$ cat src/rtl/fwd_pkg.sv
// Shared types and encodings for the operand-forwarding stage.
package fwd_pkg;

   typedef enum logic [0:0] {RUN, HOLD} state_e;

   // Operand source select: 0 = register file, k = forwarding level k-1.
   localparam int unsigned SEL_RF       = 0;
   localparam int unsigned SEL_LVL_BASE = 1;

   function automatic int unsigned sel_width(input int unsigned num_fwd);
      return $clog2(num_fwd + 1);
   endfunction

endpackage

$ cat src/rtl/fwd_operand_stage_if.sv
// Upstream bundle and downstream valid/ready bus of the operand-forwarding stage.
interface fwd_operand_stage_if #(
   parameter int unsigned XLEN    = 32,
   parameter int unsigned NUM_SRC = 2,
   parameter int unsigned AW      = 5,
   parameter int unsigned SEL_W   = 2
) ();
   logic                      in_valid_i;
   logic                      in_ready_o;
   logic [NUM_SRC*AW-1:0]     rs_addr_i;
   logic [NUM_SRC*XLEN-1:0]   rf_data_i;
   logic                      out_valid_o;
   logic                      out_ready_i;
   logic [NUM_SRC*XLEN-1:0]   op_data_o;
   logic [NUM_SRC*SEL_W-1:0]  fwd_sel_o;

   modport master (
      output in_valid_i, rs_addr_i, rf_data_i, out_ready_i,
      input  in_ready_o, out_valid_o, op_data_o, fwd_sel_o
   );

   modport slave (
      input  in_valid_i, rs_addr_i, rf_data_i, out_ready_i,
      output in_ready_o, out_valid_o, op_data_o, fwd_sel_o
   );
endinterface

$ cat src/rtl/fwd_src_resolve.sv
// Resolves one source register against the forwarding levels, youngest level first.
module fwd_src_resolve
   import fwd_pkg::*;
#(
   parameter int unsigned XLEN    = 32,
   parameter int unsigned NUM_FWD = 2,
   parameter int unsigned AW      = 5,
   parameter int unsigned SEL_W   = 2
) (
   input  logic [AW-1:0]           i_rs,
   input  logic [XLEN-1:0]         i_rf_data,
   input  logic [NUM_FWD-1:0]      i_fwd_valid,
   input  logic [NUM_FWD-1:0]      i_fwd_pend,
   input  logic [NUM_FWD*AW-1:0]   i_fwd_rd,
   input  logic [NUM_FWD*XLEN-1:0] i_fwd_data,
   output logic                    o_ready,
   output logic [XLEN-1:0]         o_value,
   output logic [SEL_W-1:0]        o_sel
);
   logic w_hit;

   always_comb begin
      w_hit   = 1'b0;
      o_ready = 1'b1;
      o_value = i_rf_data;
      o_sel   = SEL_W'(SEL_RF);
      if (i_rs == '0) begin
         o_value = '0;
      end else begin
         for (int k = 0; k < int'(NUM_FWD); k++) begin
            if (!w_hit && i_fwd_valid[k] && (i_fwd_rd[k*AW +: AW] == i_rs)) begin
               w_hit = 1'b1;
               if (i_fwd_pend[k]) begin
                  o_ready = 1'b0;
               end else begin
                  o_value = i_fwd_data[k*XLEN +: XLEN];
                  o_sel   = SEL_W'(k + int'(SEL_LVL_BASE));
               end
            end
         end
      end
   end
endmodule

$ cat src/rtl/fwd_operand_stage.sv
// ID/EX operand-forwarding stage: resolves sources, holds on load-use, registers the bundle.
module fwd_operand_stage
   import fwd_pkg::*;
#(
   parameter int unsigned XLEN    = 32,
   parameter int unsigned NUM_SRC = 2,
   parameter int unsigned NUM_FWD = 2,
   parameter int unsigned AW      = 5,
   parameter int unsigned CNT_W   = 16
) (
   input  logic                    clk_i,
   input  logic                    rst_i,
   input  logic                    flush_i,
   fwd_operand_stage_if.slave      bus,
   input  logic [NUM_FWD-1:0]      fwd_valid_i,
   input  logic [NUM_FWD-1:0]      fwd_pend_i,
   input  logic [NUM_FWD*AW-1:0]   fwd_rd_i,
   input  logic [NUM_FWD*XLEN-1:0] fwd_data_i,
   output logic [CNT_W-1:0]        stall_cnt_o
);
   localparam int unsigned SEL_W = sel_width(NUM_FWD);
   localparam logic [CNT_W-1:0] CNT_MAX = {CNT_W{1'b1}};

   logic                   w_res_rdy [NUM_SRC];
   logic [XLEN-1:0]        w_res_val [NUM_SRC];
   logic [SEL_W-1:0]       w_res_sel [NUM_SRC];
   logic [NUM_SRC-1:0]     w_src_rdy;
   logic [NUM_SRC*XLEN-1:0] w_op_next;
   logic [NUM_SRC*SEL_W-1:0] w_sel_next;
   logic                   w_all_ready, w_slot_free, w_load, w_latch;

   state_e                 r_state;
   logic [NUM_SRC-1:0]     r_done;
   logic [XLEN-1:0]        r_val [NUM_SRC];
   logic [SEL_W-1:0]       r_lsel [NUM_SRC];
   logic                   r_out_valid;
   logic [NUM_SRC*XLEN-1:0] r_op;
   logic [NUM_SRC*SEL_W-1:0] r_sel;
   logic [CNT_W-1:0]       r_cnt;

   for (genvar g = 0; g < int'(NUM_SRC); g++) begin : g_src
      fwd_src_resolve #(
         .XLEN    (XLEN),
         .NUM_FWD (NUM_FWD),
         .AW      (AW),
         .SEL_W   (SEL_W)
      ) u_resolve (
         .i_rs        (bus.rs_addr_i[g*AW +: AW]),
         .i_rf_data   (bus.rf_data_i[g*XLEN +: XLEN]),
         .i_fwd_valid (fwd_valid_i),
         .i_fwd_pend  (fwd_pend_i),
         .i_fwd_rd    (fwd_rd_i),
         .i_fwd_data  (fwd_data_i),
         .o_ready     (w_res_rdy[g]),
         .o_value     (w_res_val[g]),
         .o_sel       (w_res_sel[g])
      );
   end

   // Latched sources take precedence over whatever the bus shows now.
   always_comb begin
      w_src_rdy  = '0;
      w_op_next  = '0;
      w_sel_next = '0;
      for (int s = 0; s < int'(NUM_SRC); s++) begin
         w_src_rdy[s]                = r_done[s] | w_res_rdy[s];
         w_op_next[s*XLEN +: XLEN]   = r_done[s] ? r_val[s] : w_res_val[s];
         w_sel_next[s*SEL_W +: SEL_W] = r_done[s] ? r_lsel[s] : w_res_sel[s];
      end
   end

   assign w_all_ready    = &w_src_rdy;
   assign w_slot_free    = !r_out_valid | bus.out_ready_i;
   assign w_load         = bus.in_valid_i & w_all_ready & w_slot_free;
   assign w_latch        = (r_state == HOLD) | (bus.in_valid_i & !w_all_ready);
   assign bus.in_ready_o = w_slot_free & w_all_ready & !flush_i;

   always_ff @(posedge clk_i) begin
      if (!rst_i) begin
         r_state     <= RUN;
         r_done      <= '0;
         r_out_valid <= 1'b0;
         r_op        <= '0;
         r_sel       <= '0;
         r_cnt       <= '0;
         for (int s = 0; s < int'(NUM_SRC); s++) begin
            r_val[s]  <= '0;
            r_lsel[s] <= '0;
         end
      end else begin
         if (bus.in_valid_i && !w_all_ready && (r_cnt != CNT_MAX)) begin
            r_cnt <= r_cnt + 1'b1;
         end
         if (flush_i) begin
            r_out_valid <= 1'b0;
            r_state     <= RUN;
            r_done      <= '0;
         end else if (w_load) begin
            r_out_valid <= 1'b1;
            r_op        <= w_op_next;
            r_sel       <= w_sel_next;
            r_done      <= '0;
            r_state     <= RUN;
         end else begin
            if (bus.out_ready_i) r_out_valid <= 1'b0;
            if (w_latch) begin
               r_state <= HOLD;
               for (int s = 0; s < int'(NUM_SRC); s++) begin
                  if (!r_done[s] && w_res_rdy[s]) begin
                     r_done[s] <= 1'b1;
                     r_val[s]  <= w_res_val[s];
                     r_lsel[s] <= w_res_sel[s];
                  end
               end
            end
         end
      end
   end

   assign bus.out_valid_o = r_out_valid;
   assign bus.op_data_o   = r_op;
   assign bus.fwd_sel_o   = r_sel;
   assign stall_cnt_o     = r_cnt;
endmodule

$ cat src/flat_wrapper.sv
// flat-port wrapper written by rule: the top's interface ports become plain ports
module fwd_operand_stage_flat import fwd_pkg::*;
#(
   parameter int unsigned XLEN    = 32,
   parameter int unsigned NUM_SRC = 2,
   parameter int unsigned NUM_FWD = 2,
   parameter int unsigned AW      = 5,
   parameter int unsigned CNT_W   = 16
)
  (clk_i, rst_i, flush_i, fwd_valid_i, fwd_pend_i, fwd_rd_i, fwd_data_i, stall_cnt_o, bus_in_valid_i, bus_rs_addr_i, bus_rf_data_i, bus_out_ready_i, bus_in_ready_o, bus_out_valid_o, bus_op_data_o, bus_fwd_sel_o);
  fwd_operand_stage_if #(.XLEN(XLEN), .NUM_SRC(NUM_SRC), .AW(AW), .SEL_W(2)) bus_i ();
  input  logic clk_i;
  input  logic rst_i;
  input  logic flush_i;
  input  logic [NUM_FWD-1:0] fwd_valid_i;
  input  logic [NUM_FWD-1:0] fwd_pend_i;
  input  logic [NUM_FWD*AW-1:0] fwd_rd_i;
  input  logic [NUM_FWD*XLEN-1:0] fwd_data_i;
  output logic [CNT_W-1:0] stall_cnt_o;
  input wire logic [$bits(bus_i.in_valid_i)-1:0] bus_in_valid_i;
  input wire logic [$bits(bus_i.rs_addr_i)-1:0] bus_rs_addr_i;
  input wire logic [$bits(bus_i.rf_data_i)-1:0] bus_rf_data_i;
  input wire logic [$bits(bus_i.out_ready_i)-1:0] bus_out_ready_i;
  output wire logic [$bits(bus_i.in_ready_o)-1:0] bus_in_ready_o;
  output wire logic [$bits(bus_i.out_valid_o)-1:0] bus_out_valid_o;
  output wire logic [$bits(bus_i.op_data_o)-1:0] bus_op_data_o;
  output wire logic [$bits(bus_i.fwd_sel_o)-1:0] bus_fwd_sel_o;
  assign bus_i.in_valid_i = bus_in_valid_i;
  assign bus_i.rs_addr_i = bus_rs_addr_i;
  assign bus_i.rf_data_i = bus_rf_data_i;
  assign bus_i.out_ready_i = bus_out_ready_i;
  assign bus_in_ready_o = bus_i.in_ready_o;
  assign bus_out_valid_o = bus_i.out_valid_o;
  assign bus_op_data_o = bus_i.op_data_o;
  assign bus_fwd_sel_o = bus_i.fwd_sel_o;
  fwd_operand_stage #(.XLEN(XLEN), .NUM_SRC(NUM_SRC), .NUM_FWD(NUM_FWD), .AW(AW), .CNT_W(CNT_W)) u_core (.clk_i(clk_i), .rst_i(rst_i), .flush_i(flush_i), .bus(bus_i), .fwd_valid_i(fwd_valid_i), .fwd_pend_i(fwd_pend_i), .fwd_rd_i(fwd_rd_i), .fwd_data_i(fwd_data_i), .stall_cnt_o(stall_cnt_o));
endmodule
$ cat config.mk
export PLATFORM = asap7
export DESIGN_NAME = fwd_operand_stage_flat
export DESIGN_NICKNAME = d
export VERILOG_FILES = /design/src/rtl/fwd_pkg.sv /design/src/rtl/fwd_operand_stage_if.sv /design/src/rtl/fwd_src_resolve.sv /design/src/rtl/fwd_operand_stage.sv /design/src/flat_wrapper.sv
export SDC_FILE = /design/constraint.sdc
export NUM_CORES = 1
export LEC_CHECK = 0
export ABC_AREA = 1
export BUFFER_PORTS_ARGS = -buffer_cell BUFx2_ASAP7_75t_R
export CAP_MARGIN = 20
export CORE_MARGIN = 2.5
export CORE_UTILIZATION = 30
export CORNER = BC
export CTS_CLUSTER_SIZE = 16
export DETAILED_ROUTE_END_ITERATION = 16
export PLACE_DENSITY = 0.53
export SYNTH_ARGS = -nofsm -noshare
export SYNTH_HDL_FRONTEND = slang
export SYNTH_HIERARCHICAL = 1
export SYNTH_MINIMUM_KEEP_SIZE = 0
export SYNTH_SLANG_ARGS = --single-unit
$ cat constraint.sdc
# times in ps, capacitances in fF
create_clock -name clk_i -period 439 [get_ports clk_i]
set_input_delay 87.8 -clock clk_i [delete_from_list [all_inputs] [get_ports clk_i]]
set_output_delay 87.8 -clock clk_i [all_outputs]
set_load 3 [all_outputs]
$ cat asap7_excerpts/config.mk
# From asap7/config.mk (excerpt)
# A value set with ?= is a default, which the design's own settings replace.
export DONT_USE_CELLS          = *x1p*_ASAP7* *xp*_ASAP7*
export DONT_USE_CELLS          += SDF* ICG*
export MIN_ROUTING_LAYER       ?= M2
export MIN_CLK_ROUTING_LAYER   ?= M4
export MAX_ROUTING_LAYER       ?= M7
$ cat asap7_excerpts/tech.lef
# From asap7/lef/asap7_tech_1x_201209.lef (excerpt)
LAYER M2
  TYPE ROUTING ;
  DIRECTION HORIZONTAL ;
  WIDTH 0.018 ;
  PITCH 0.045 0.036 ;
END M2
LAYER M3
  TYPE ROUTING ;
  DIRECTION VERTICAL ;
  PITCH 0.036 ;
  WIDTH 0.018 ;
END M3
LAYER M4
  TYPE ROUTING ;
  DIRECTION HORIZONTAL ;
  PITCH 0.048 ;
  WIDTH 0.024 ;
END M4
LAYER M5
  TYPE ROUTING ;
  DIRECTION VERTICAL ;
  PITCH 0.048 ;
  WIDTH 0.024 ;
END M5
LAYER M6
  TYPE ROUTING ;
  DIRECTION HORIZONTAL ;
  PITCH 0.064 ;
  WIDTH 0.032 ;
END M6
LAYER M7
  TYPE ROUTING ;
  DIRECTION VERTICAL ;
  PITCH 0.064 ;
  WIDTH 0.032 ;
  TYPE ROUTING ;
  DIRECTION VERTICAL ;
END M7
# From asap7/lef/asap7sc7p5t_28_R_1x_220121a.lef (excerpt)
SITE asap7sc7p5t
  CLASS CORE ;
  SIZE 0.054 BY 0.270 ;
END asap7sc7p5t
$ cat asap7_excerpts/setRC.tcl
# From asap7/setRC.tcl (excerpt)
# Resistance in kohm and capacitance in fF, per um of wire. Final timing uses extracted values instead.
set_layer_rc -layer M2 -resistance 4.62311E-02 -capacitance 1.84542E-01
set_layer_rc -layer M3 -resistance 3.63251E-02 -capacitance 1.53955E-01
set_layer_rc -layer M4 -resistance 2.03083E-02 -capacitance 1.89434E-01
set_layer_rc -layer M5 -resistance 1.93005E-02 -capacitance 1.71593E-01
set_layer_rc -layer M6 -resistance 1.18619E-02 -capacitance 1.76146E-01
set_layer_rc -layer M7 -resistance 1.25311E-02 -capacitance 1.47030E-01
set_wire_rc -signal -resistance 3.23151E-02 -capacitance 1.73323E-01
set_wire_rc -clock -resistance 5.13971E-02 -capacitance 1.44549E-01
$ cat asap7_excerpts/cells.lib
/* Excerpt of the cell library that the flow read, with its values unchanged. It holds, for a
   selection of cell families, the type with the most total area after synthesis of the first run.
   Some cells of the worst setup path after synthesis of the first run are included. Delay tables
   are given for some arcs of that path, cut to the rows and columns near its slews and loads. Of an
   arc's conditions, only those that set its delay on the path are kept. Further tables are
   examples, with their first few index points only. All files have the units and conditions of the
   first. Other cells, attributes and tables are omitted. */
/* asap7/lib/NLDM/asap7sc7p5t_AO_RVT_FF_nldm_211120.lib.gz */
library (asap7sc7p5t_AO_RVT_FF_nldm_211120) {
  delay_model : table_lookup;
  capacitive_load_unit (1,ff);
  leakage_power_unit : "1pW";
  time_unit : "1ps";
  voltage_unit : "1V";
  nom_temperature : 0;
  nom_voltage : 0.77;
  operating_conditions (PVT_0P77V_0C) {
    process : 1;
    temperature : 0;
    voltage : 0.77;
  }
  lu_table_template (delay_template_7x7_x1) {
    variable_1 : input_net_transition;
    variable_2 : total_output_net_capacitance;
  }
  cell (AOI22x1_ASAP7_75t_R) {
    area : 0.1458;
    pin (Y) {
      direction : output;
      function : "(!A1 * !B1) + (!A1 * !B2) + (!A2 * !B1) + (!A2 * !B2)";
      timing () {
        related_pin : "A1";
        timing_sense : negative_unate;
        timing_type : combinational;
        when : "(A2 * !B1 * B2)";
        cell_rise (delay_template_7x7_x1) {
          index_1 ("10, 20");
          index_2 ("1.44, 2.88, 5.76");
          values ( \
            "12.3534, 16.0783, 23.3847", \
            "15.4422, 19.155, 26.5343" \
          );
        }
      }
    }
    pin (A1) {
      direction : input;
      capacitance : 1.19891;
      rise_capacitance : 1.19891;
      fall_capacitance : 1.18192;
    }
    pin (A2) {
      direction : input;
      capacitance : 1.33496;
      rise_capacitance : 1.33496;
      fall_capacitance : 1.33453;
    }
    pin (B1) {
      direction : input;
      capacitance : 1.10319;
      rise_capacitance : 1.10246;
      fall_capacitance : 1.10319;
    }
    pin (B2) {
      direction : input;
      capacitance : 1.24856;
      rise_capacitance : 1.23395;
      fall_capacitance : 1.24856;
    }
  }
}
/* asap7/lib/NLDM/asap7sc7p5t_INVBUF_RVT_FF_nldm_220122.lib.gz */
library (asap7sc7p5t_INVBUF_RVT_FF_nldm_211120) {
  lu_table_template (delay_template_7x7_x1) {
    variable_1 : input_net_transition;
    variable_2 : total_output_net_capacitance;
  }
  cell (INVx3_ASAP7_75t_R) {
    area : 0.0729;
    pin (Y) {
      direction : output;
      function : "!A";
      timing () {
        related_pin : "A";
        timing_sense : negative_unate;
        timing_type : combinational;
        cell_rise (delay_template_7x7_x1) {
          index_1 ("40, 80");
          index_2 ("2.88, 5.76, 11.52");
          values ( \
            "12.661, 17.4437, 24.6843", \
            "17.0005, 23.4641, 32.9358" \
          );
        }
      }
    }
    pin (A) {
      direction : input;
      capacitance : 1.95945;
      rise_capacitance : 1.95867;
      fall_capacitance : 1.95945;
    }
  }
}
/* asap7/lib/NLDM/asap7sc7p5t_OA_RVT_FF_nldm_211120.lib.gz */
library (asap7sc7p5t_OA_RVT_FF_nldm_211120) {
  lu_table_template (delay_template_7x7_x1) {
    variable_1 : input_net_transition;
    variable_2 : total_output_net_capacitance;
  }
  cell (OAI21x1_ASAP7_75t_R) {
    area : 0.11664;
    pin (Y) {
      direction : output;
      function : "(!A1 * !A2) + (!B)";
      timing () {
        related_pin : "A1";
        timing_sense : negative_unate;
        timing_type : combinational;
        cell_fall (delay_template_7x7_x1) {
          index_1 ("10, 20, 40");
          index_2 ("0.72, 1.44, 2.88");
          values ( \
            "6.50992, 8.20331, 11.2231", \
            "7.56468, 9.48916, 12.9308", \
            "8.97011, 11.4134, 15.4485" \
          );
        }
      }
    }
    pin (A1) {
      direction : input;
      capacitance : 1.23921;
      rise_capacitance : 1.23921;
      fall_capacitance : 1.22492;
    }
    pin (A2) {
      direction : input;
      capacitance : 1.07892;
      rise_capacitance : 1.07761;
      fall_capacitance : 1.07892;
    }
    pin (B) {
      direction : input;
      capacitance : 1.37889;
      rise_capacitance : 1.37827;
      fall_capacitance : 1.37889;
    }
  }
}
/* asap7/lib/NLDM/asap7sc7p5t_SIMPLE_RVT_FF_nldm_211120.lib.gz */
library (asap7sc7p5t_SIMPLE_RVT_FF_nldm_250407) {
  lu_table_template (delay_template_7x7) {
    variable_1 : input_net_transition;
    variable_2 : total_output_net_capacitance;
  }
  cell (NAND2x1_ASAP7_75t_R) {
    area : 0.08748;
    cell_leakage_power : 73.0228;
    leakage_power () {
      value : 73.0228;
    }
    pin (Y) {
      direction : output;
      function : "(!A) + (!B)";
      timing () {
        related_pin : "A";
        timing_sense : negative_unate;
        timing_type : combinational;
        cell_rise (delay_template_7x7) {
          index_1 ("5, 10");
          index_2 ("0.72, 1.44, 2.88");
          values ( \
            "7.75494, 9.7572, 13.6493", \
            "9.39398, 11.4082, 15.3268" \
          );
        }
      }
    }
    pin (A) {
      direction : input;
      capacitance : 1.07898;
      rise_capacitance : 1.07898;
      fall_capacitance : 1.04531;
    }
    pin (B) {
      direction : input;
      capacitance : 1.08055;
      rise_capacitance : 1.07894;
      fall_capacitance : 1.08055;
    }
  }
  cell (NOR2x2_ASAP7_75t_R) {
    area : 0.1458;
    cell_leakage_power : 91.7483;
    leakage_power () {
      value : 91.7483;
    }
    pin (Y) {
      direction : output;
      function : "(!A * !B)";
      timing () {
        related_pin : "B";
        timing_sense : negative_unate;
        timing_type : combinational;
        cell_fall (delay_template_7x7) {
          index_1 ("20, 40");
          index_2 ("2.88, 5.76, 11.52");
          values ( \
            "11.553, 15.7468, 22.679", \
            "14.6501, 20.1329, 28.7236" \
          );
        }
      }
    }
    pin (A) {
      direction : input;
      capacitance : 2.10831;
      rise_capacitance : 2.03878;
      fall_capacitance : 2.10831;
    }
    pin (B) {
      direction : input;
      capacitance : 2.22658;
      rise_capacitance : 2.22658;
      fall_capacitance : 2.22236;
    }
  }
}
/* asap7/lib/NLDM/asap7sc7p5t_SEQ_RVT_FF_nldm_220123.lib */
library (asap7sc7p5t_SEQ_RVT_FF_nldm_220123) {
  power_lut_template (passive_power_template_7x1) {
    variable_1 : input_transition_time;
  }
  cell (DFFHQNx1_ASAP7_75t_R) {
    area : 0.2916;
    leakage_power () {
      value : 150.698;
    }
    pin (QN) {
      direction : output;
      function : "IQN";
    }
    pin (CLK) {
      direction : input;
      capacitance : 0.52201;
      rise_capacitance : 0.517449;
      fall_capacitance : 0.52201;
      internal_power () {
        when : "(!D * !QN)";
        fall_power (passive_power_template_7x1) {
          index_1 ("5, 10, 20");
          values ( \
            "0.729938, 0.724046, 0.718802" \
          );
        }
      }
    }
    pin (D) {
      direction : input;
      capacitance : 0.62135;
      rise_capacitance : 0.62135;
      fall_capacitance : 0.619256;
    }
    ff (IQN,IQNN) {
      clocked_on : "CLK";
      next_state : "!D";
    }
  }
}
Cells and area after synthesis of the first run, for the excerpt's cell types
Cells by type: DFFHQNx1 (count 156, area of all instances 45.490 sq um); NAND2x1 (count 444, area of all instances 38.841 sq um); NOR2x2 (count 124, area of all instances 18.079 sq um); OAI21x1 (count 143, area of all instances 16.680 sq um); AOI22x1 (count 1, area of all instances 0.146 sq um); INVx3 (count 2, area of all instances 0.146 sq um); other types (23) (count 744, area of all instances 68.759 sq um); all cells (count 1614, area of all instances 188.140 sq um).

Worst setup path after synthesis of the first run, arc by arc
Ideal clock, no wire load.

Kind: input to register. Arrival at the input port: 87.8 ps.

Arcs: XOR2x2 (arc B -> Y, transitions fall -> rise, slew at the input 0.0 ps, fanout 1, load 2.04 fF, arc delay 23.2 ps, arrival at the output 111.0 ps); NOR2x2 (arc A -> Y, transitions rise -> fall, slew at the input 10.8 ps, fanout 2, load 3.81 fF, arc delay 11.6 ps, arrival at the output 122.6 ps); NAND2x1 (arc B -> Y, transitions fall -> rise, slew at the input 14.5 ps, fanout 1, load 2.23 fF, arc delay 13.5 ps, arrival at the output 136.1 ps); NOR2x2 (arc B -> Y, transitions rise -> fall, slew at the input 21.1 ps, fanout 7, load 6.40 fF, arc delay 16.8 ps, arrival at the output 152.9 ps); BUFx3 (arc A -> Y, transitions fall -> fall, slew at the input 21.5 ps, fanout 10, load 9.93 fF, arc delay 25.0 ps, arrival at the output 177.9 ps); AO21x1 (arc B -> Y, transitions fall -> fall, slew at the input 19.6 ps, fanout 1, load 1.05 fF, arc delay 19.1 ps, arrival at the output 197.0 ps); NAND2x1 (arc A -> Y, transitions fall -> rise, slew at the input 9.0 ps, fanout 2, load 1.26 fF, arc delay 10.6 ps, arrival at the output 207.6 ps); INVx1 (arc A -> Y, transitions rise -> fall, slew at the input 13.1 ps, fanout 2, load 2.26 fF, arc delay 10.7 ps, arrival at the output 218.4 ps); AOI22x1 (arc A1 -> Y, transitions fall -> rise, slew at the input 14.0 ps, fanout 2, load 2.18 fF, arc delay 15.5 ps, arrival at the output 233.9 ps); NOR2x1 (arc B -> Y, transitions rise -> fall, slew at the input 21.5 ps, fanout 5, load 4.82 fF, arc delay 20.7 ps, arrival at the output 254.5 ps); OAI21x1 (arc A2 -> Y, transitions fall -> rise, slew at the input 30.5 ps, fanout 3, load 3.39 fF, arc delay 20.2 ps, arrival at the output 274.7 ps); AOI21x1 (arc A1 -> Y, transitions rise -> fall, slew at the input 28.2 ps, fanout 8, load 8.36 fF, arc delay 28.7 ps, arrival at the output 303.4 ps); INVx3 (arc A -> Y, transitions fall -> rise, slew at the input 43.9 ps, fanout 7, load 8.96 fF, arc delay 22.2 ps, arrival at the output 325.6 ps); BUFx6f (arc A -> Y, transitions rise -> rise, slew at the input 27.8 ps, fanout 10, load 12.39 fF, arc delay 21.7 ps, arrival at the output 347.3 ps); OAI21x1 (arc A1 -> Y, transitions rise -> fall, slew at the input 16.2 ps, fanout 1, load 0.62 fF, arc delay 6.9 ps, arrival at the output 354.2 ps).

Data arrival time: 354.2 ps. Data required time: 428.0 ps. Slack: 73.8 ps.

==> run metrics, run 1 <==
Ant. Diodes 0; global-route wire length before repair 7610 µm; Ports 243; Yosys top cell area share approximately a quarter; status completed; CTS buffer count 17; hold_buf cts 0; CP Class in2out; die area around 900 µm²; CTS resizes 0; Clock Latency Late Sink 63 ps; sequential share of the synthesized area 24.2%; placed cell area 205 µm²; LEAKAGE 141 nW; remaining antenna violation count after routing 0; Post-Layout Cell Count approximately 2000; R2R cell count 7; H-tree level count 4; Finish-stage setup viols 0; DR DRC count 0; slowest CP cell XOR2x2; RSZ-0062 raised after global routing false; die width 30.0 µm; top cells by area, synth DFFHQNx1 (24%), NAND2x1 (21%), NOR2x2 (9.6%); hold depth 1; Post-CTS Setup Bufs 0; Vias 13400; Max Freq ~2700 MHz; max cap viols 0; WP depth 12; reg2reg setup slack 151 ps; clock-pin slew on the worst setup and hold paths 10 ps; flops & latches, synth 156; Placer Congestion 0.542; worst path required time 351 ps; Tightest Pin Transition approximately 160 ps; initial DRC count 237; share of cells above drive strength 1 34.2%; Post-Synthesis Cell Area about 190 µm²; CTS sink count 156; row cnt 92; Vias/cell between 6 and 7; drt pass-1 iters 4; Initial Util 30.3%; clock skew 7.16 ps; max_slew headroom 50.1%; Warnings, synthesis 35; FILL cells 3003; max incr delay on CP 27 ps; min Tclk post-route 373 ps; most used cell, CP NAND2x1; clk buf depth 2; largest net degree at the start of global routing a little over 80; vias in the first global route 12400; Placement Setup Slack 40.8 ps; final period utilization 85.0%; CP delay by family, top simple AND/OR/NAND/NOR gates; Synth area leader DFFHQNx1; CP cell instances BUFx2 -> XOR2x2 -> NOR2x2 -> NAND2x1 -> NOR2x2 -> AO21x1 -> NAND2x1 -> INVx1 -> AOI22x1 -> NAND2x1 -> NOR2x1 -> BUFx2; port bufs 242; Cells after DPL 1963; total track usage 6.83%; WHS 40.4 ps; CP Launch Type primary input; worst min path class reg2reg; CP bufs+invs 3; unique cell type count in the Yosys netlist 29; CTS tree built; fin nets 1956; syn_nets 1771; Die Span Y 30.0 µm; Syn Inst Count 1614; Final WS setup 65.9 ps; GR Overflow Total 0; multi-input logic area around 120 µm²; Layout area overhead 14.0%; wire per inst 2.59 µm; Slew Viols, Final 0; design area 215 µm²; worst vdd ir around 3.4 mV; Clk Tree Root Cell BUFx8; WL final 5160 µm; Crit Path Max Fanout 3; crit path capture type primary output; setup TNS 0 ps; Core Area 621 µm²; syn avg cell area 0.117 µm²; register area 45.5 µm²; Power Dens Cells around 8000 mW/mm²; detailed placement HPWL 4110 µm; final hold vios 0; CP arrival 285 ps
-- worst paths after layout --
check	startpoint	end
setup / recovery	bus_rs_addr_i[4]	bus_in_ready_o
hold / removal	u_core/bus.op_data_o[55]	u_core/bus.op_data_o[55]
setup reg to reg	u_core/r_done[1]	u_core/r_val[0][29]
hold reg to reg	u_core/bus.op_data_o[55]	u_core/bus.op_data_o[55]
-- final cells by class --
cell class,count,area share [%]
clock buffer,20,3.09
tap,184,2.50
inverter,177,3.65
sequential,156,21.2
multi-input combinational,1168,58.2
clock inverter,12,1.20
timing repair buffer,279,10.2
-- state kept, by name (all words and copies together) (netlist names) --
signal,flops
u_core/r_lsel,4
u_core/stall_cnt_o,16
u_core/bus.op_data_o,64
u_core/r_val,64
u_core/bus.out_valid_o,1
u_core/r_state,1
u_core/bus.fwd_sel_o,4
u_core/r_done,2
-- cell usage in the layout (no fill, tap or decap) --
cell,instances
AOI22x1,1
XOR2x1,2
NAND2x1,444
INVx6,1
CKINVDCx5p33,4
BUFx24,3
BUFx3,23
INVx5,1
NOR2x1,36
OAI21x1,143
INVx2,2
AOI21x1,24
CKINVDCx6p67,2
NAND3x2,2
XNOR2x2,10
OA21x2,72
DFFHQNx2,2
INVx3,5
DFFHQNx1,154
AND2x2,69
BUFx6f,13
NAND2x2,2
NOR3x1,3
NOR2x2,125
INVx8,1
AOI211x1,67
AND3x2,2
BUFx8,1
XOR2x2,17
OR5x2,2
BUFx16f,17
AND3x1,71
OR2x2,1
INVx1,173
NAND3x1,6
BUFx2,242
AO21x1,69
-- where the power goes --
group	internal [mW]	leakage [nW]	switching, mW
Clock	0.462	7.80	0.284
Sequential	0.565	25.6	0.0145
Combinational	0.172	108	0.221
Total	1.20	141	0.520
-- cells by family after synthesis --
kind of cell    count (synthesis)  synth area share (%)
flops                         156                  24.2
xor+xnor                       29                  2.49
simple gates                  763                  40.0
buf+inv                       290                  9.58
compound gates                376                  23.8
-- per-stage QoR --
step                total power, mW  utilization, %
global route                   1.77            34.5
global placement              0.991            33.0
detailed placement            0.994            33.0
floorplan                     0.891               -
CTS                            1.74            34.5
finish                         1.72            34.5
-- layer usage --
layer	vias to the layer above	wire (µm)	track usage, %
M1	5462	-	-
M2	7178	2190	15.9
M3	564	2050	11.4
M4	149	587	3.76
M5	4	329	2.75
M6	0	0	0
M7	-	0	0
-- worst register-to-register path: cells and delay by family, from the launching register on --
family,cells,stage delay [ps]
simple gates,2,53
compound gates,4,86
flops,1,85
buf+inv,1,51
-- Yosys cell counts (all sizes together) --
cell and number:
OAI21 143, OR5 2, OR2 1, AND2 69, AOI22 1, AOI211 67, NAND2 446, NAND3 8
OA21 72, XOR2 19, INV 177, AOI21 24, DFFHQN 156, NOR3 3, NOR2 161, XNOR2 10
AND3 73, AO21 69, BUF 113
Power figures use the tool's default switching activity.
==> inputs of run 2 (changes only) <==
PLACE_DENSITY = 0.54   (was 0.53)
clock period = 313 ps   (was 439 ps; I/O delays follow)
==> run metrics, run 2 (synthesis results as in run 1) <==
commonest non-fill, non-tap cell in the layout NAND2x1; CTS tree built; clock-pin slew on the worst setup and hold paths 10 ps (about the same); worst vdd ir 5.13 mV (+52%); WL final 5090 µm (-1.4%); Clk Tree Root Cell BUFx8; Ports 243 (unchanged); WHS 30.9 ps (-9.47 ps); internal power 1.71 mW (+43%); H-tree level count 4 (unchanged); Reg-to-Reg Start u_core/r_done[1]; row cnt 92 (unchanged); CP arrival 240 ps (-46 ps); vias in the first global route 12600 (+1.6%); Power Dens Cells 10800 mW/mm² (+35%); clock power share 41.8% (-1.6 points); Core Area 621 µm² (unchanged); initial DRC count 178 (-25%); Slew Viols, Final 0 (unchanged); Vias 13600 (+1.5%); final period utilization 96.5%; Worst Setup EP bus_in_ready_o; Layout area overhead 18.6%; GR Util M2 15.6% (-0.30 points); port bufs 242 (unchanged); hold_buf cts 0 (unchanged); clk buf depth 2 (unchanged); Die Span Y 30.0 µm (unchanged); Clock Latency Late Sink 62 ps (about the same); gr busiest metal M2; CTS buffer count 17 (unchanged); die area 903 µm² (unchanged); max cap viols 0 (unchanged); crit path capture type primary output; detailed placement HPWL 4210 µm (+2.4%); LEAKAGE 151 nW (+7.2%); most frequent cells in the layout NAND2x1 (442), BUFx2 (241), INVx1 (171); logic gate share of total power 24.5% (+1.6 points); CP Class in2out; switching power 710 µW (+37%); min Tclk post-route 302 ps; share of cells above drive strength 1 37.7% (+3.5 points); Placement Setup Slack -15.8 ps (-56.6 ps); R2R cell count 9 (+2); die width 30.0 µm (unchanged); Initial Util 30.3% (unchanged); sequential fraction of design power 33.7% (about the same); fin nets 2051 (+4.9%); CP startpoint bus_rs_addr_i[8]; worst r2r dst u_core/r_val[0][30]; worst path required time 250 ps (-101 ps); grt M4 use 3.58% (-0.18 points); Sw Share 29.3% (-0.90 points); reg2reg setup slack 80 ps (-71 ps); CTS sink count 156 (unchanged); Ant. Diodes 0 (unchanged); remaining antenna violation count after routing 0 (unchanged); clock skew 8.60 ps (+1.44 ps); largest net degree at the start of global routing 71 (-13%); max_slew headroom 51.9% (+1.8 points); Placer Congestion 0.553 (+2.0%); status completed; final hold vios 0 (unchanged); DR DRC count 0 (unchanged); Tightest Pin Transition 154 ps (-5.61 ps); CP Launch Type primary input; Max Freq 3310 MHz; worst min path class in2reg; Final WS setup 10.9 ps (-55.0 ps); drt pass-1 iters 4 (unchanged); total track usage 6.75% (-0.080 points); Crit Path Max Fanout 3 (unchanged); RSZ-0062 raised after global routing false; Vias/cell 6.48 (-3.1%); global-route wire length before repair 7570 µm (-0.62%); GR Overflow Total 0 (unchanged); global routing usage on M3 11.6% (+0.23 points); Finish-stage setup viols 0 (unchanged); FILL cells 3058 (+1.8%); wire per inst 2.43 µm (-5.9%)
[run 2: worst min-delay path by stage]
stage                             startpoint                       end  slack, ps  cells past startpoint
global placement    u_core/bus.op_data_o[59]  u_core/bus.op_data_o[59]         40                      1
floorplan            u_core/bus.fwd_sel_o[0]   u_core/bus.fwd_sel_o[0]         39                      1
detailed placement  u_core/bus.op_data_o[43]  u_core/bus.op_data_o[43]         40                      1
CTS                                    rst_i    u_core/stall_cnt_o[13]         28                      3
global route                           rst_i     u_core/stall_cnt_o[0]         29                      3
finish                                 rst_i     u_core/stall_cnt_o[2]         31                      3
[run 2: through the flow]
step                total power, mW  instance area (µm²)  std cells  utilization (%)  TNS [ps]
global route                   2.49                  223       2091             35.9         0
finish                         2.42                  223       2091             35.9         0
floorplan                      1.25                  189       1614                -     -1223
detailed placement             1.43                  215       2055             34.6      -903
CTS                            2.44                  223       2090             35.9         0
global placement               1.43                  215       2055             34.6      -652
[run 2: layer usage]
layer | wire length (µm) | share of wire (%) | up-vias
M6 | 0 | 0 | 0
M3 | 2100 | 41 | 606
M2 | 2110 | 42 | 7142
M7 | 0 | 0 | -
M5 | 294 | 5.8 | 0
M4 | 577 | 11 | 158
M1 | - | - | 5653
[run 2: final cells by class]
| cell class | instances | area, µm² | area share [%] |
|---|---|---|---|
| clock inverters | 8 | 1.20 | 0.536 |
| well taps | 184 | 5.37 | 2.40 |
| multi-input cells | 1168 | 125 | 56.0 |
| clock buffers | 24 | 6.88 | 3.08 |
| flip-flops and latches | 156 | 45.5 | 20.4 |
| inverters | 177 | 7.86 | 3.52 |
| repair buffers | 374 | 31.4 | 14.1 |
[run 2: power by group through the flow]
stage	combinational, mW	clock, mW	sequential [mW]
3_3_place_gp	0.595	0	0.835
3_5_place_dp	0.597	0	0.835
2_1_floorplan	0.422	0	0.831
6_report	0.593	1.01	0.814
5_1_grt	0.623	1.05	0.814
4_1_cts	0.600	1.02	0.814
[run 2: worst max-delay path, cell delays in order]
cell,delay (ps)
BUFx2,14
XOR2x2,26
NOR2x2,13
NAND2x2,13
NOR2x2,9
AO21x1,17
NAND2x1,13
INVx1,12
AOI22x1,15
NAND2x1,15
NOR2x1,12
BUFx3,16
[run 2: timing repair]
action / in CTS / in global routing
endpoints found under the setup margin: 1 / 1
gates resized for setup: 2 / 1
pin swaps: 5 / 5
setup buffers: 3 / 2
==> inputs of run 3 (changes only) <==
PLACE_DENSITY = 0.55   (was 0.54)
SYNTH_HIERARCHICAL = default   (was 1)
SYNTH_MINIMUM_KEEP_SIZE = default   (was 0)
==> run metrics, run 3 <==
CP arrival 234 ps (-6 ps); share of cells above drive strength 1 29.7% (-8.0 points); detailed placement HPWL 3800 µm (-9.7%); clock skew 11.3 ps (+2.68 ps); WHS 24.7 ps (-6.21 ps); syn avg cell area 0.112 µm² (-3.6%); Warnings, synthesis 1 (-97%); Synth area leader DFFHQNx1; CTS resizes 0 (-2); largest net degree at the start of global routing 66 (-7.0%); CP Class in2out; Ports 243 (unchanged); Crit Path Max Fanout 3 (unchanged); fin nets 1778 (-13%); final hold vios 0 (unchanged); CP startpoint bus_rs_addr_i[9]; commonest non-fill, non-tap cell in the layout OAI21x1; Clock Latency Late Sink 67 ps (+5 ps); Reg-to-Reg Start u_core.r_done[0]; port bufs 242 (unchanged); Slew Viols, Final 0 (unchanged); crit path capture type primary output; Tightest Pin Transition 243 ps (+88.9 ps); Yosys top cell area share 29.1% (+4.9 points); Layout area overhead 20.1%; worst min path class in2reg; Core Area 509 µm² (-18%); vias in the first global route 11300 (-11%); CTS buffer count 17 (unchanged); simple logic cell fraction of the synthesized area 19.5% (-20 points); CP cell instances BUFx2 -> XNOR2x2 -> NAND2x2 -> NOR2x1 -> NAND2x2 -> OAI21x1 -> NAND3x1 -> NAND3x1 -> NOR2x1 -> BUFx2; final period utilization 94.7% (-1.8 points); Adder-Cell Fraction of Synth Area 0% (unchanged); max_slew headroom 24.1% (-28 points); Vias/cell 6.72 (+3.7%); Post-Layout Cell Count 1800 (-14%); CTS tree built; unique cell type count in the Yosys netlist 27 (-6.9%); most used flip-flop cell after synthesis DFFHQNx1; initial DRC count 160 (-10%); Post-CTS Setup Bufs 0 (-3); Final Util 36.8% (+0.89 points); min Tclk post-route 296 ps (-5.77 ps); clock-pin slew on the worst setup and hold paths 11 ps (about the same); max cap viols 0 (unchanged); FILL cells 2647 (-13%); setup TNS 0 ps (unchanged); Vias 12100 (-11%); DR DRC count 0 (unchanged); remaining antenna violation count after routing 0 (unchanged); Worst Setup EP bus_in_ready_o; sequential share of the synthesized area 29.1% (+4.9 points); worst vdd ir 5.07 mV (-1.1%); worst path required time 250 ps (about the same); flops & latches, synth 156 (unchanged); Post-Synthesis Cell Area 156 µm² (-17%); Compound-Gate Fraction of Synth Area 37.4% (+14 points); top cells by area, synth DFFHQNx1 (29%), OAI21x1 (20%), NAND2x1 (12%); xor/xnor share of the synthesized area 2.06% (-0.43 points); Initial Util 30.7% (+0.37 points); drt pass-1 iters 4 (unchanged); CTS sink count 156 (unchanged); H-tree level count 4 (unchanged); Total Power 2.31 mW (-4.5%); most frequent cell after synthesis OAI21x1; Finish-stage setup viols 0 (unchanged); asr flop ratio synth 0% (unchanged); Power Dens Cells 12300 mW/mm² (+14%); clk buf depth 2 (unchanged); Max Freq 3370 MHz (+1.9%); die width 27.8 µm (-7.4%); status completed; R2R cell count 6 (-3); register area 45.5 µm² (about the same); main combinational cell family by area after synthesis compound AO/OA/AOI/OAI gates; wire per inst 2.55 µm (+4.6%); Cells after DPL 1768 (-14%); worst r2r dst u_core.bus.op_data_o[4]; Placer Congestion 0.580 (+4.9%); reg2reg setup slack 60 ps (-19 ps); hold_buf cts 0 (unchanged); RSZ-0062 raised after global routing false; max incr delay on CP 28 ps (about the same); Ant. Diodes 0 (unchanged); WL final 4580 µm (-10%); Clk Tree Root Cell BUFx8; Syn Inst Count 1390 (-14%); syn_nets 1547 (-13%); total track usage 7.17% (+0.42 points); die area 774 µm² (-14%); GR Overflow Total 0 (unchanged); row cnt 83 (-9.8%); Die Span Y 27.8 µm (-7.4%); most frequent cells in the layout OAI21x1 (268), INVx1 (244), BUFx2 (241); CP Launch Type primary input; multi-input logic area 92.1 µm² (-26%); global-route wire length before repair 6650 µm (-12%); LEAKAGE 119 nW (-21%); top post-synthesis cells by count OAI21x1 (268), INVx1 (246), NAND2x1 (223); slowest CP cell XNOR2x2
run 3: cell count changes after synthesis, sizes merged, moves of 17 or more:
| cell | change |
|---|---|
| AND2 | -60 |
| INV | +72 |
| AND3 | -27 |
| NAND2 | -219 |
| OA21 | +35 |
| BUF | -17 |
| NOR2 | -121 |
| AOI211 | -67 |
| AOI21 | +57 |
| OAI21 | +125 |
run 3: cell type report:
class                   count  area share [%]
well taps                 166            2.58
flip-flops and latches    156            24.2
repair buffers            308            13.5
inverters                 249            5.85
clock inverters            12            1.14
clock buffers              20            3.53
multi-input cells         889            49.1
run 3: worst min path at each step:
stage / start / end / slack (ps) / cells past startpoint
after floorplan: u_core.bus.op_data_o[10] / u_core.bus.op_data_o[10] / 35 / 1
after global placement: u_core.bus.op_data_o[45] / u_core.bus.op_data_o[45] / 36 / 1
after detailed placement: u_core.stall_cnt_o[6] / u_core.stall_cnt_o[6] / 36 / 1
after CTS: rst_i / u_core.bus.op_data_o[29] / 23 / 3
after global routing: rst_i / u_core.bus.op_data_o[29] / 20 / 3
final: rst_i / u_core.bus.op_data_o[29] / 25 / 3
run 3: cell families after synthesis:
kind of cell,count (synthesis)
AO/OA/AOI/OAI,532
buffers and inverters,345
AND/OR/NAND/NOR,337
flip-flops,156
XOR/XNOR,20
run 3: per-stage QoR:
stage	instance area (µm²)	worst slack, ps
floorplan	156	9.62
global placement	179	1.05
detailed placement	179	0.222
CTS	188	16.8
global route	188	10.0
finish	188	16.6
run 3: where the power goes:
part	leakage [nW]	internal (mW)	total (mW)	switching (mW)
clock	7.85	0.653	1.06	0.404
combinational	85.3	0.189	0.437	0.248
sequential	25.5	0.793	0.814	0.0212
total	119	1.63	2.31	0.673
run 3: worst max-delay path, delay by kind of cell:
kind	cells	cell delay (ps)
AO/OA/AOI/OAI	1	12
AND/OR/NAND/NOR	6	92
XOR/XNOR	1	28
buffers and inverters	2	36
run 3: per-layer routing:
metal  vias up  GRT usage (%)  wire, µm
M3         533           12.0      1850
M5           2           4.84       490
M4         210           3.61       435
M7           -              0         0
M6           2              0         0
M2        6455           15.2      1810
M1        4897              -         -
